### src/rtl/hazard_ctrl.sv
// hazard_ctrl: pipeline sequencing controller for the 5-stage MIPS datapath.
//
// Purpose:
//   Drives the stage-latch enables and flushes, the PC enable and the gated
//   instruction/data memory requests. It resolves memory-wait stalls
//   (ihit/dhit), load-use hazards, taken-branch/jump flushes and halt. A small
//   FSM (RUN/DDONE/HALTED) keeps a completed data access from being re-issued
//   while fetch is still outstanding.
//
// Optional build macro:
//   HAZARD_PERF_CNT_EN - adds saturating performance counters
//                        stall_cnt, dwait_cnt and lu_cnt (CNT_W bits each).
//
// Ports:
//   CLK, RST                 clock (rising edge), synchronous active-high reset
//   ihit, dhit               fetch / data access complete this cycle
//   mem_dREN, mem_dWEN       load / store in MEM stage
//   mem_halt                 HALT in MEM stage
//   ex_dREN, ex_rt           load in EX stage and its destination register
//   id_rs, id_rt, id_uses_rt source registers of the ID-stage instruction
//   ex_redirect              taken branch/jump resolved in EX
//   pc_en                    PC load enable
//   ifid/idex/exmem/memwb_en latch enables
//   ifid_flush, idex_flush   clear latch to NOP on next edge
//   iREN, dREN, dWEN         gated memory requests
//   halt                     sticky halt indication
//   stall_cnt, dwait_cnt, lu_cnt  performance counters (optional)

module hazard_ctrl #(
    parameter int REG_W = 5,
    parameter int CNT_W = 32
) (
    input  logic             CLK,
    input  logic             RST,
    input  logic             ihit,
    input  logic             dhit,
    input  logic             mem_dREN,
    input  logic             mem_dWEN,
    input  logic             mem_halt,
    input  logic             ex_dREN,
    input  logic [REG_W-1:0] ex_rt,
    input  logic [REG_W-1:0] id_rs,
    input  logic [REG_W-1:0] id_rt,
    input  logic             id_uses_rt,
    input  logic             ex_redirect,
    output logic             pc_en,
    output logic             ifid_en,
    output logic             idex_en,
    output logic             exmem_en,
    output logic             memwb_en,
    output logic             ifid_flush,
    output logic             idex_flush,
    output logic             iREN,
    output logic             dREN,
    output logic             dWEN,
`ifdef HAZARD_PERF_CNT_EN
    output logic [CNT_W-1:0] stall_cnt,
    output logic [CNT_W-1:0] dwait_cnt,
    output logic [CNT_W-1:0] lu_cnt,
`endif
    output logic             halt
);

    typedef enum logic [1:0] {
        RUN    = 2'd0,
        DDONE  = 2'd1,
        HALTED = 2'd2
    } state_e;

    state_e state_q, state_d;
    logic   halt_q, halt_d;

    logic dmem_s;
    logic dok_s;
    logic adv_s;
    logic lu_s;

    // Hazard and advance qualifiers shared by outputs and next-state logic.
    always_comb begin
        dmem_s = mem_dREN | mem_dWEN;
        // In DDONE the data side already completed, so it no longer blocks.
        dok_s  = ~dmem_s | dhit | (state_q == DDONE);
        adv_s  = ihit & dok_s;
        lu_s   = ex_dREN & (ex_rt != {REG_W{1'b0}}) &
                 ((ex_rt == id_rs) | (id_uses_rt & (ex_rt == id_rt)));
    end

    // Combinational pipeline controls: reset > halted > freeze > redirect > load-use > normal.
    always_comb begin
        pc_en      = 1'b0;
        ifid_en    = 1'b0;
        idex_en    = 1'b0;
        exmem_en   = 1'b0;
        memwb_en   = 1'b0;
        ifid_flush = 1'b0;
        idex_flush = 1'b0;
        iREN       = 1'b0;
        dREN       = 1'b0;
        dWEN       = 1'b0;
        if (RST) begin
            pc_en = 1'b0;
        end else if (state_q == HALTED) begin
            pc_en = 1'b0;
        end else begin
            iREN = 1'b1;
            // A finished access must not be re-issued while waiting in DDONE.
            if (state_q == RUN) begin
                dREN = mem_dREN;
                dWEN = mem_dWEN;
            end else begin
                dREN = 1'b0;
                dWEN = 1'b0;
            end
            if (!adv_s) begin
                // Whole pipe freezes; no bubble.
                pc_en = 1'b0;
            end else if (ex_redirect) begin
                pc_en      = 1'b1;
                ifid_en    = 1'b1;
                idex_en    = 1'b1;
                exmem_en   = 1'b1;
                memwb_en   = 1'b1;
                ifid_flush = 1'b1;
                idex_flush = 1'b1;
            end else if (lu_s) begin
                // Hold PC and IF/ID, inject one bubble into ID/EX.
                idex_en    = 1'b1;
                idex_flush = 1'b1;
                exmem_en   = 1'b1;
                memwb_en   = 1'b1;
            end else begin
                pc_en    = 1'b1;
                ifid_en  = 1'b1;
                idex_en  = 1'b1;
                exmem_en = 1'b1;
                memwb_en = 1'b1;
            end
        end
    end

    // Next-state and sticky halt computation.
    always_comb begin
        state_d = state_q;
        halt_d  = halt_q;
        case (state_q)
            RUN: begin
                if (dmem_s & dhit & ~ihit) begin
                    state_d = DDONE;
                end else if (mem_halt & adv_s) begin
                    state_d = HALTED;
                    halt_d  = 1'b1;
                end else begin
                    state_d = RUN;
                end
            end
            DDONE: begin
                if (ihit) begin
                    state_d = RUN;
                end else begin
                    state_d = DDONE;
                end
            end
            HALTED: begin
                state_d = HALTED;
                halt_d  = 1'b1;
            end
            default: begin
                state_d = RUN;
                halt_d  = 1'b0;
            end
        endcase
    end

    // State and halt registers with synchronous reset.
    always_ff @(posedge CLK) begin
        if (RST) begin
            state_q <= RUN;
            halt_q  <= 1'b0;
        end else begin
            state_q <= state_d;
            halt_q  <= halt_d;
        end
    end

    assign halt = halt_q;

`ifdef HAZARD_PERF_CNT_EN
    logic [CNT_W-1:0] stall_cnt_q, dwait_cnt_q, lu_cnt_q;
    logic             active_s;

    assign active_s = (state_q != HALTED);

    // Saturating performance counters, frozen once halted.
    always_ff @(posedge CLK) begin
        if (RST) begin
            stall_cnt_q <= {CNT_W{1'b0}};
            dwait_cnt_q <= {CNT_W{1'b0}};
            lu_cnt_q    <= {CNT_W{1'b0}};
        end else begin
            if (active_s & ~adv_s & (stall_cnt_q != {CNT_W{1'b1}})) begin
                stall_cnt_q <= stall_cnt_q + CNT_W'(1);
            end
            if ((state_q == RUN) & dmem_s & ~dhit & (dwait_cnt_q != {CNT_W{1'b1}})) begin
                dwait_cnt_q <= dwait_cnt_q + CNT_W'(1);
            end
            if (active_s & adv_s & lu_s & ~ex_redirect & (lu_cnt_q != {CNT_W{1'b1}})) begin
                lu_cnt_q <= lu_cnt_q + CNT_W'(1);
            end
        end
    end

    assign stall_cnt = stall_cnt_q;
    assign dwait_cnt = dwait_cnt_q;
    assign lu_cnt    = lu_cnt_q;
`endif

endmodule

### config.mk
export PLATFORM = asap7
export DESIGN_NAME = hazard_ctrl
export DESIGN_NICKNAME = d
export VERILOG_FILES = /design/src/rtl/hazard_ctrl.sv
export SDC_FILE = /design/constraint.sdc
export NUM_CORES = 1
export LEC_CHECK = 0
export BUFFER_PORTS_ARGS = -buffer_cell BUFx2_ASAP7_75t_R
export CAP_MARGIN = 20
export CORE_AREA = 1 1 5.1 5.3
export CORNER = TC
export DETAILED_ROUTE_END_ITERATION = 10
export DIE_AREA = 0 0 6.1 6.3
export MAX_ROUTING_LAYER = M5
export PLACE_DENSITY = 0.79
export SLEW_MARGIN = 0
export SYNTH_ARGS = -nofsm -noshare
export SYNTH_HDL_FRONTEND = slang
export SYNTH_SLANG_ARGS = --single-unit
### constraint.sdc
# times in ps, capacitances in fF
create_clock -name CLK -period 194 [get_ports CLK]
set_input_delay 9.7 -clock CLK [delete_from_list [all_inputs] [get_ports CLK]]
set_output_delay 9.7 -clock CLK [all_outputs]
set_load 0.5 [all_outputs]
==> results.toml, run 1 <==
[floorplanning]
initial_core_util_pct = 34.40
std_cell_rows = 15
num_io_pins = 36
fp.dieH_um = 6.300
fp.dieW_um = 6.100
dieArea_um2 = 38.43
core_area_um2 = 16.40

[layout]
syn2layout_area_growth_pct = 66.16
drive_above_1_share_pct = 74.12
layout_common_cells = "BUFx2 (32), XNOR2x2 (10), BUFx3 (10), INVx1 (7), AND3x1 (4)"
num-fill-cells = 94
antenna_cells = 0
design_area_um2 = 9.375
final_common_cell = "BUFx2"
finalNetCount = 111

[logic_synthesis]
synth-simple-area-share_pct = 22.22
synth_area_per_cell_um2 = 0.1200
yosysSeqAreaShare_pct = 15.50
synth_compound_gate_area_share_pct = 20.16
synth_area_um2 = 5.642
synth_fp_nets = 72
synthCells = 47
yosysWarnings = 1
synth_comb_area_leader = "XOR/XNOR gates"
synthAdderAreaFrac_pct = 0
ys_ff_latch = 3
synth_xor_area_share_pct = 28.42
ys_types = 21

[power]
power_density_nw_per_um2 = 9648
ir_worst_vdd_mv = 2.719
power_frac_comb_pct = 43.8
p_int_uw = 66.85
power_switching_uw = 23.59
seq_power_share_pct = 23.6
switching_share_pct = 26.08
leakage_nw = 7.925
clock_power_share_pct = 32.6

[clock_network]
cts_tree = "done"
clock_latency_ps = 33
cts_buffer_depth = 2
holdBufCountCts = 0
cts_root_buf = "BUFx2"
cts_sinks = 3
htree_levels = 1
cts_made_buffers = 3
clk_pin_slew_ps = 9

[sta]
setup_viol = 7
drv_slew = 0
slew_headroom_pct = 89.06
tightest_slew_ps = 35.00
setup_ws_ps = -30.86
fin_crit_sh_pct = 115.9
finalClockSkew_ps = 0.9608
final_hold_viol_count = 0
period_needed_ps = 224.9
fmax_ghz = 4.447
rsz0062_at_grt = "yes"

[setup_path]
critPathSlowestCell = "DFFHQNx1"
crit_family = "compound AO/OA/AOI/OAI gates"
reg2reg_to = "halt"
cpPeakStageDelay_ps = 55
cp_data_required_time_ps = 184
rr_worst_depth = 5
cp_cell_sequence = "INVx2 -> AO221x2 -> AND5x1 -> AO21x2 -> BUFx3"
crit_path_max_fanout = 4
cp-end-kind = "output port"
crit_type = "reg -> out"
startpoint_type = "register"
rr_startpoint = "state_q[0]"
critPathBufInv = 2
r2r_setup_slack_ps = 7
arrival_ps = 215

[outcome]
violations = "setup timing"
status = "complete, but fails checks"

[placed_design]
dpl.hpwl_um = 129.6
dpl_cell_area_um2 = 8.879
finalWeightedCongestion = 0.5218
pre_cts_ws_ps = -1.336
io_buffers = 35

[worst_hold_path]
hold_path_end = "state_q[1]"
hold_path.class = "in -> reg"
min_path_cells = 3
worstHoldStart = "RST"

[routing]
drcViolationCount = 0
via_per_inst = 4.861
postRouteAntennaNets = 0
drt_first_pass_iters = 1
wire_per_inst_um = 1.217
wirelength_um = 140
num_vias = 559
drt_iter0_markers = 0

[global_route]
track_usage_pct = 6.348
grt_pass1_vias = 613
grt_max_degree = 6
grt_remaining_overflow = 0
grt_pass1_wl_um = 245

[run]
drv_cap = 0
==> flip-flops by register name (all words and copies together) (netlist names) <==
name / flops
halt: 1
state_q: 2
==> how the worst max path moves through the flow <==
stage	startpoint	endpoint	depth (start not counted)	slack [ps]
finish	state_q[0]	idex_flush	5	-31
CTS	state_q[0]	idex_flush	5	-33
detailed placement	state_q[0]	idex_flush	5	-1
floorplan	state_q[0]	idex_flush	4	6
global route	state_q[0]	idex_flush	5	-37
global placement	state_q[0]	idex_flush	5	0.6
==> synthesized netlist by cell type <==
master	count	area share [%]
AND2x2	2	3.1
OA211x2	1	2.1
INVx1	8	6.2
AND3x1	4	6.2
AND4x2	1	2.1
XNOR2x2	10	28
BUFx6f	1	2.6
INVx2	1	1.0
AO32x1	1	2.1
AO221x2	1	2.8
OA21x2	2	3.6
AO21x1	1	1.6
AO31x2	1	4.1
DFFHQNx1	3	16
AND4x1	1	1.8
NAND3x1	1	2.8
AOI21x1	1	2.1
OR5x1	1	2.1
AO21x2	1	1.8
BUFx2	3	3.9
AND5x1	2	4.1
==> cells by family after synthesis <==
kind of cell / Yosys count
flip-flops: 3
XOR/XNOR: 10
AO/OA/AOI/OAI: 9
buffers and inverters: 13
AND/OR/NAND/NOR: 12
==> tightest hold or removal path, delay by kind of cell <==
family / cells / cell delay, ps
buffers and inverters: 2 / 24
and+or+nand+nor: 1 / 18
==> cell type report <==
cell class	count	area, µm²	share of cell area (%)
multi-input cells	31	3.995	42.61
repair buffers	38	2.916	31.10
flip-flops and latches	3	0.8748	9.331
well taps	30	0.8748	9.331
inverters	9	0.4228	4.510
clock buffers	4	0.2916	3.110
==> power by group through the flow <==
stage / combinational, mW / sequential, mW / clock, mW
after global placement: 0.0382 / 0.0217 / 0
after floorplan: 0.0226 / 0.0218 / 0
after global routing: 0.0418 / 0.0214 / 0.0306
after detailed placement: 0.0385 / 0.0217 / 0
after CTS: 0.0397 / 0.0213 / 0.0299
final: 0.0396 / 0.0213 / 0.0295
==> repair_timing <==
| action | in CTS | in global routing |
|---|---|---|
| pin swaps | 2 | 1 |
| endpoints found under the hold margin | 0 | 0 |
| gates resized for setup | 6 | 2 |
| cloned | 0 | 0 |
| setup buffers | 1 | 0 |
| setup endpoints to repair | 7 | 7 |
==> per-layer routing <==
layer,vias up,wire [µm],share of wire (%),global-route usage (%)
M1,236,-,-,-
M2,261,49,35,9.786
M3,42,64,46,9.357
M4,20,11,7.9,1.491
M5,0,14,10,3.264
M6,0,0,0,-
M7,-,0,0,-
==> per-stage QoR <==
stage	setup TNS (ps)	cells	util, %	power, mW	hold WS, ps
floorplan	0	47	-	0.04441	23.25
global placement	0	110	54.13	0.05987	41.55
detailed placement	-1.336	110	54.13	0.06020	41.47
CTS	-154.1	115	56.98	0.09098	5.903
global route	-197.8	115	57.16	0.09383	7.178
finish	-144.5	115	57.16	0.09045	6.492
Note: power is estimated with default switching activity, not from simulation.
==> inputs of run 2 (changes only) <==
--- a/config.mk
+++ b/config.mk
@@ -5,14 +5,14 @@
 export SDC_FILE = /design/constraint.sdc
 export NUM_CORES = 1
 export LEC_CHECK = 0
-export BUFFER_PORTS_ARGS = -buffer_cell BUFx2_ASAP7_75t_R
 export CAP_MARGIN = 20
 export CORE_AREA = 1 1 5.1 5.3
 export CORNER = TC
 export DETAILED_ROUTE_END_ITERATION = 10
 export DIE_AREA = 0 0 6.1 6.3
+export DONT_BUFFER_PORTS = 1
 export MAX_ROUTING_LAYER = M5
-export PLACE_DENSITY = 0.79
+export PLACE_DENSITY = 0.59
 export SLEW_MARGIN = 0
 export SYNTH_ARGS = -nofsm -noshare
 export SYNTH_HDL_FRONTEND = slang
==> results.toml, run 2 (synthesized netlist as in run 1, its figures left out) <==
[run]
drv_cap = 0

[worst_hold_path]
hold_path.class = "in -> reg"
min_path_cells = 2

[outcome]
status = "complete, but fails checks"
violations = "setup timing"

[routing]
via_per_inst = 4.976
wirelength_um = 126
drt_first_pass_iters = 2
wire_per_inst_um = 1.518
num_vias = 413
top_layer_used = "M5"
drt_iter0_markers = 4
postRouteAntennaNets = 0
dr_wl_m4_um = 24
drcViolationCount = 0
wl_m2_um = 39
route.m3.wl_um = 45

[sta]
fin_hold_ws_ps = 0.6560
finalClockSkew_ps = 1.688
fin_crit_sh_pct = 108.6
rsz0062_at_grt = "yes"
setup_viol = 6
tightest_slew_ps = 34.91
final_hold_viol_count = 0
setup_ws_ps = -16.69
drv_slew = 0
slew_headroom_pct = 89.09
period_needed_ps = 210.7
fmax_ghz = 4.746

[clock_network]
cts_buffer_depth = 2
cts_tree = "done"
htree_levels = 1
clock_latency_ps = 35
cts_root_buf = "BUFx2"
cts_sinks = 3
clk_pin_slew_ps = 10
cts_made_buffers = 3

[setup_path]
crit_path_max_fanout = 4
startpoint_type = "register"
cp_data_required_time_ps = 184
arrival_ps = 201
cp-end-kind = "output port"
crit_type = "reg -> out"
rr_worst_depth = 5

[floorplanning]
dieArea_um2 = 38.43
num_io_pins = 36
std_cell_rows = 15
fp.dieH_um = 6.300
fp.dieW_um = 6.100
core_area_um2 = 16.40
initial_core_util_pct = 34.40

[layout]
layout_common_cells = "XNOR2x2 (10), INVx1 (7), BUFx2 (7), AND3x1 (4)"
antenna_cells = 0
finalNetCount = 79
final_common_cell = "XNOR2x2"
largest_register = "state_q"
design_area_um2 = 7.071
drive_above_1_share_pct = 60.38
final_cells = 83
largest_register_ffs = 2
num-fill-cells = 99
syn2layout_area_growth_pct = 25.33

[power]
ir_worst_vdd_mv = 2.783
leakage_nw = 5.083
power_density_nw_per_um2 = 10920

[placed_design]
dpl.hpwl_um = 109.1
pre_cts_ws_ps = 12.26
io_buffers = 0
dp.cells = 74
dpl_cell_area_um2 = 6.240
finalWeightedCongestion = 0.5403

[global_route]
grt_remaining_overflow = 0
grt_pass1_wl_um = 199
grt_pass1_vias = 478
track_usage_pct = 5.476
grt_max_degree = 6
run 2: cell types whose count changed in the layout (fill, tap and decap cells not counted):
cell,previous run,this run
BUFx2,32,7
NAND3x1,1,0
NAND3x2,0,1
BUFx3,10,3
run 2: area by class of cell:
cell class,count,area (µm²),share of cell area [%]
Clock buffer,4,0.2916,4.124
Inverter,9,0.4228,5.979
Multi-Input combinational cell,31,4.126,58.35
Sequential cell,3,0.8748,12.37
Tap cell,30,0.8748,12.37
Timing Repair Buffer,6,0.4811,6.804
run 2: layer usage:
metal,track usage [%],up-vias
M7,-,-
M6,-,0
M5,3.700,0
M4,4.128,19
M3,6.753,44
M2,6.742,178
M1,-,172
run 2: critical path, cell delays in order, from the launching register on:
cell,delay [ps]
DFFHQNx1,55
INVx2,14
AO221x2,38
AND5x1,38
AO21x2,21
run 2: power breakdown:
group / internal, mW / total (mW) / switching, mW
sequential: 0.0205 / 0.0213 / 0.000780
clock: 0.0205 / 0.0305 / 0.00996
combinational: 0.0167 / 0.0254 / 0.00867
total: 0.0578 / 0.0772 / 0.0194
run 2: worst paths after layout:
check	to	from	slack (ps)
setup / recovery	idex_flush	state_q[0]	-17
hold / removal	state_q[0]	ihit	0.7
setup reg to reg	halt	state_q[0]	7
hold reg to reg	halt	halt	65
run 2: through the flow:
step	utilization, %	power [mW]	setup TNS [ps]
after floorplan	-	0.04441	0
after global placement	38.04	0.04395	0
after detailed placement	38.04	0.04395	0
after CTS	43.11	0.07748	-79.43
after global routing	43.11	0.07981	-126.7
final	43.11	0.07719	-83.22
run 2: timing repair:
action / 4_1_cts / 5_1_grt
setup buffers: 2 / 0
pin swaps: 2 / 0
gates resized for setup: 2 / 0
endpoints found under the setup margin: 6 / 7
hold buffers: 3 / 0
hold endpoints to repair: 2 / 0
==> inputs of run 3 (changes only) <==
--- a/config.mk
+++ b/config.mk
@@ -6,10 +6,9 @@
 export NUM_CORES = 1
 export LEC_CHECK = 0
 export CAP_MARGIN = 20
-export CORE_AREA = 1 1 5.1 5.3
+export CORE_UTILIZATION = 35
 export CORNER = TC
 export DETAILED_ROUTE_END_ITERATION = 10
-export DIE_AREA = 0 0 6.1 6.3
 export DONT_BUFFER_PORTS = 1
 export MAX_ROUTING_LAYER = M5
 export PLACE_DENSITY = 0.59
==> results.toml, run 3 (synthesized netlist as in run 1, its figures left out) <==
[layout]
multi_input_area_um2 = 4.126
fin_util_pct = 47.06
antenna_cells = 0
largest_register = "state_q"
num-fill-cells = 88
regArea_um2 = 0.8748
layout_common_cells = "XNOR2x2 (10), INVx1 (7), BUFx2 (7), AND3x1 (4)"
drive_above_1_share_pct = 60.38
finalNetCount = 79
largest_register_ffs = 2
final_common_cell = "XNOR2x2"
syn2layout_area_growth_pct = 24.30

[floorplanning]
fp.dieW_um = 6.015
initial_core_util_pct = 37.86
num_io_pins = 36
fp.dieH_um = 6.015
std_cell_rows = 14
dieArea_um2 = 36.18
core_area_um2 = 14.90

[global_route]
grt_remaining_overflow = 0
grt_pass1_wl_um = 184
track_usage_pct = 5.444
grt_max_degree = 6
grt_pass1_vias = 436

[sta]
drv_slew = 0
setup_viol = 6
finalClockSkew_ps = 1.866
period_needed_ps = 209.2
fin_crit_sh_pct = 107.9
slew_headroom_pct = 89.11
tightest_slew_ps = 34.84
rsz0062_at_grt = "yes"
fmax_ghz = 4.779
setup_ws_ps = -15.24
fin_hold_ws_ps = 1.826
final_hold_viol_count = 0

[placed_design]
dpl.hpwl_um = 106.7
io_buffers = 0
finalWeightedCongestion = 0.5572

[routing]
num_vias = 444
top_layer_used = "M5"
drcViolationCount = 0
drt_iter0_markers = 0
postRouteAntennaNets = 0
dr_wl_m4_um = 21
wl_m2_um = 47
route.m3.wl_um = 36
drt_first_pass_iters = 1
wire_per_inst_um = 1.481
wirelength_um = 120
via_per_inst = 5.481

[setup_path]
crit_type = "reg -> out"
cp_data_required_time_ps = 184
cpPeakStageDelay_ps = 55
arrival_ps = 200
crit_family = "compound AO/OA/AOI/OAI gates"
critPathSlowestCell = "DFFHQNx1"
cp-end-kind = "output port"
cp_cell_sequence = "INVx2 -> AO221x2 -> AND5x1 -> AO21x2"
crit_path_max_fanout = 4
startpoint_type = "register"
critPathBufInv = 1

[power]
leakage_nw = 5.083
p_int_uw = 57.78
clock_power_share_pct = 39.4
power_frac_comb_pct = 33.0
ir_worst_vdd_mv = 2.416
power_density_nw_per_um2 = 10980
switching_share_pct = 24.93
power_switching_uw = 19.19
seq_power_share_pct = 27.7

[worst_hold_path]
hold_path.class = "in -> reg"

[outcome]
status = "complete, but fails checks"
violations = "setup timing"

[clock_network]
htree_levels = 1
cts_buffer_depth = 2
clk_pin_slew_ps = 11
cts_root_buf = "BUFx2"
cts_sinks = 3
cts_made_buffers = 3
cts_tree = "done"
clock_latency_ps = 34

[run]
drv_cap = 0
==> run 3: cell counts in the layout (fill, tap and decap cells not counted) <==
No cell type changed its count.
==> run 3: what timing repair did <==
item | 4_1_cts | 5_1_grt
pin swaps | 2 | 0
gates cloned | 0 | 0
hold buffers | 3 | 0
setup buffers | 2 | 0
endpoints found under the setup margin | 6 | 7
endpoints found under the hold margin | 2 | 0
gates resized for setup | 2 | 0
==> run 3: stage by stage <==
step                power [mW]  TNS [ps]  area [µm²]  cells  setup slack, ps
floorplan              0.04441         0       5.642     47            6.403
global placement       0.04393         0       6.182     72            14.54
detailed placement     0.04395         0       6.182     72            13.04
CTS                    0.07733    -73.74       7.013     81           -14.97
global route           0.07950    -120.4       7.013     81           -21.91
finish                 0.07697    -78.36       7.013     81           -15.24
==> run 3: metal layers <==
metal,track usage (%),up-vias
M4,3.257,15
M2,8.783,211
M1,-,172
M3,5.484,46
M7,-,-
M5,3.722,0
M6,-,0
==> run 3: power groups by stage <==
stage | combinational (mW) | clock, mW | sequential (mW)
after floorplan | 0.0226 | 0 | 0.0218
after global placement | 0.0222 | 0 | 0.0217
after detailed placement | 0.0222 | 0 | 0.0217
after CTS | 0.0256 | 0.0304 | 0.0213
after global routing | 0.0266 | 0.0315 | 0.0214
final | 0.0254 | 0.0303 | 0.0213
==> run 3: final timing paths <==
| kind | from | end | slack, ps | cells after the start |
|---|---|---|---|---|
| setup / recovery | state_q[0] | idex_flush | -15 | 4 |
| hold / removal | ihit | state_q[0] | 2 | 2 |
| setup reg to reg | state_q[0] | halt | 7 | 5 |
| hold reg to reg | halt | halt | 65 | 2 |
==> run 3: cell type report <==
type / count / share of cell area, %
clock buffer: 4 / 4.158
inverter: 9 / 6.029
multi-input combinational: 31 / 58.84
sequential: 3 / 12.47
tap: 28 / 11.64
timing repair buffer: 6 / 6.861
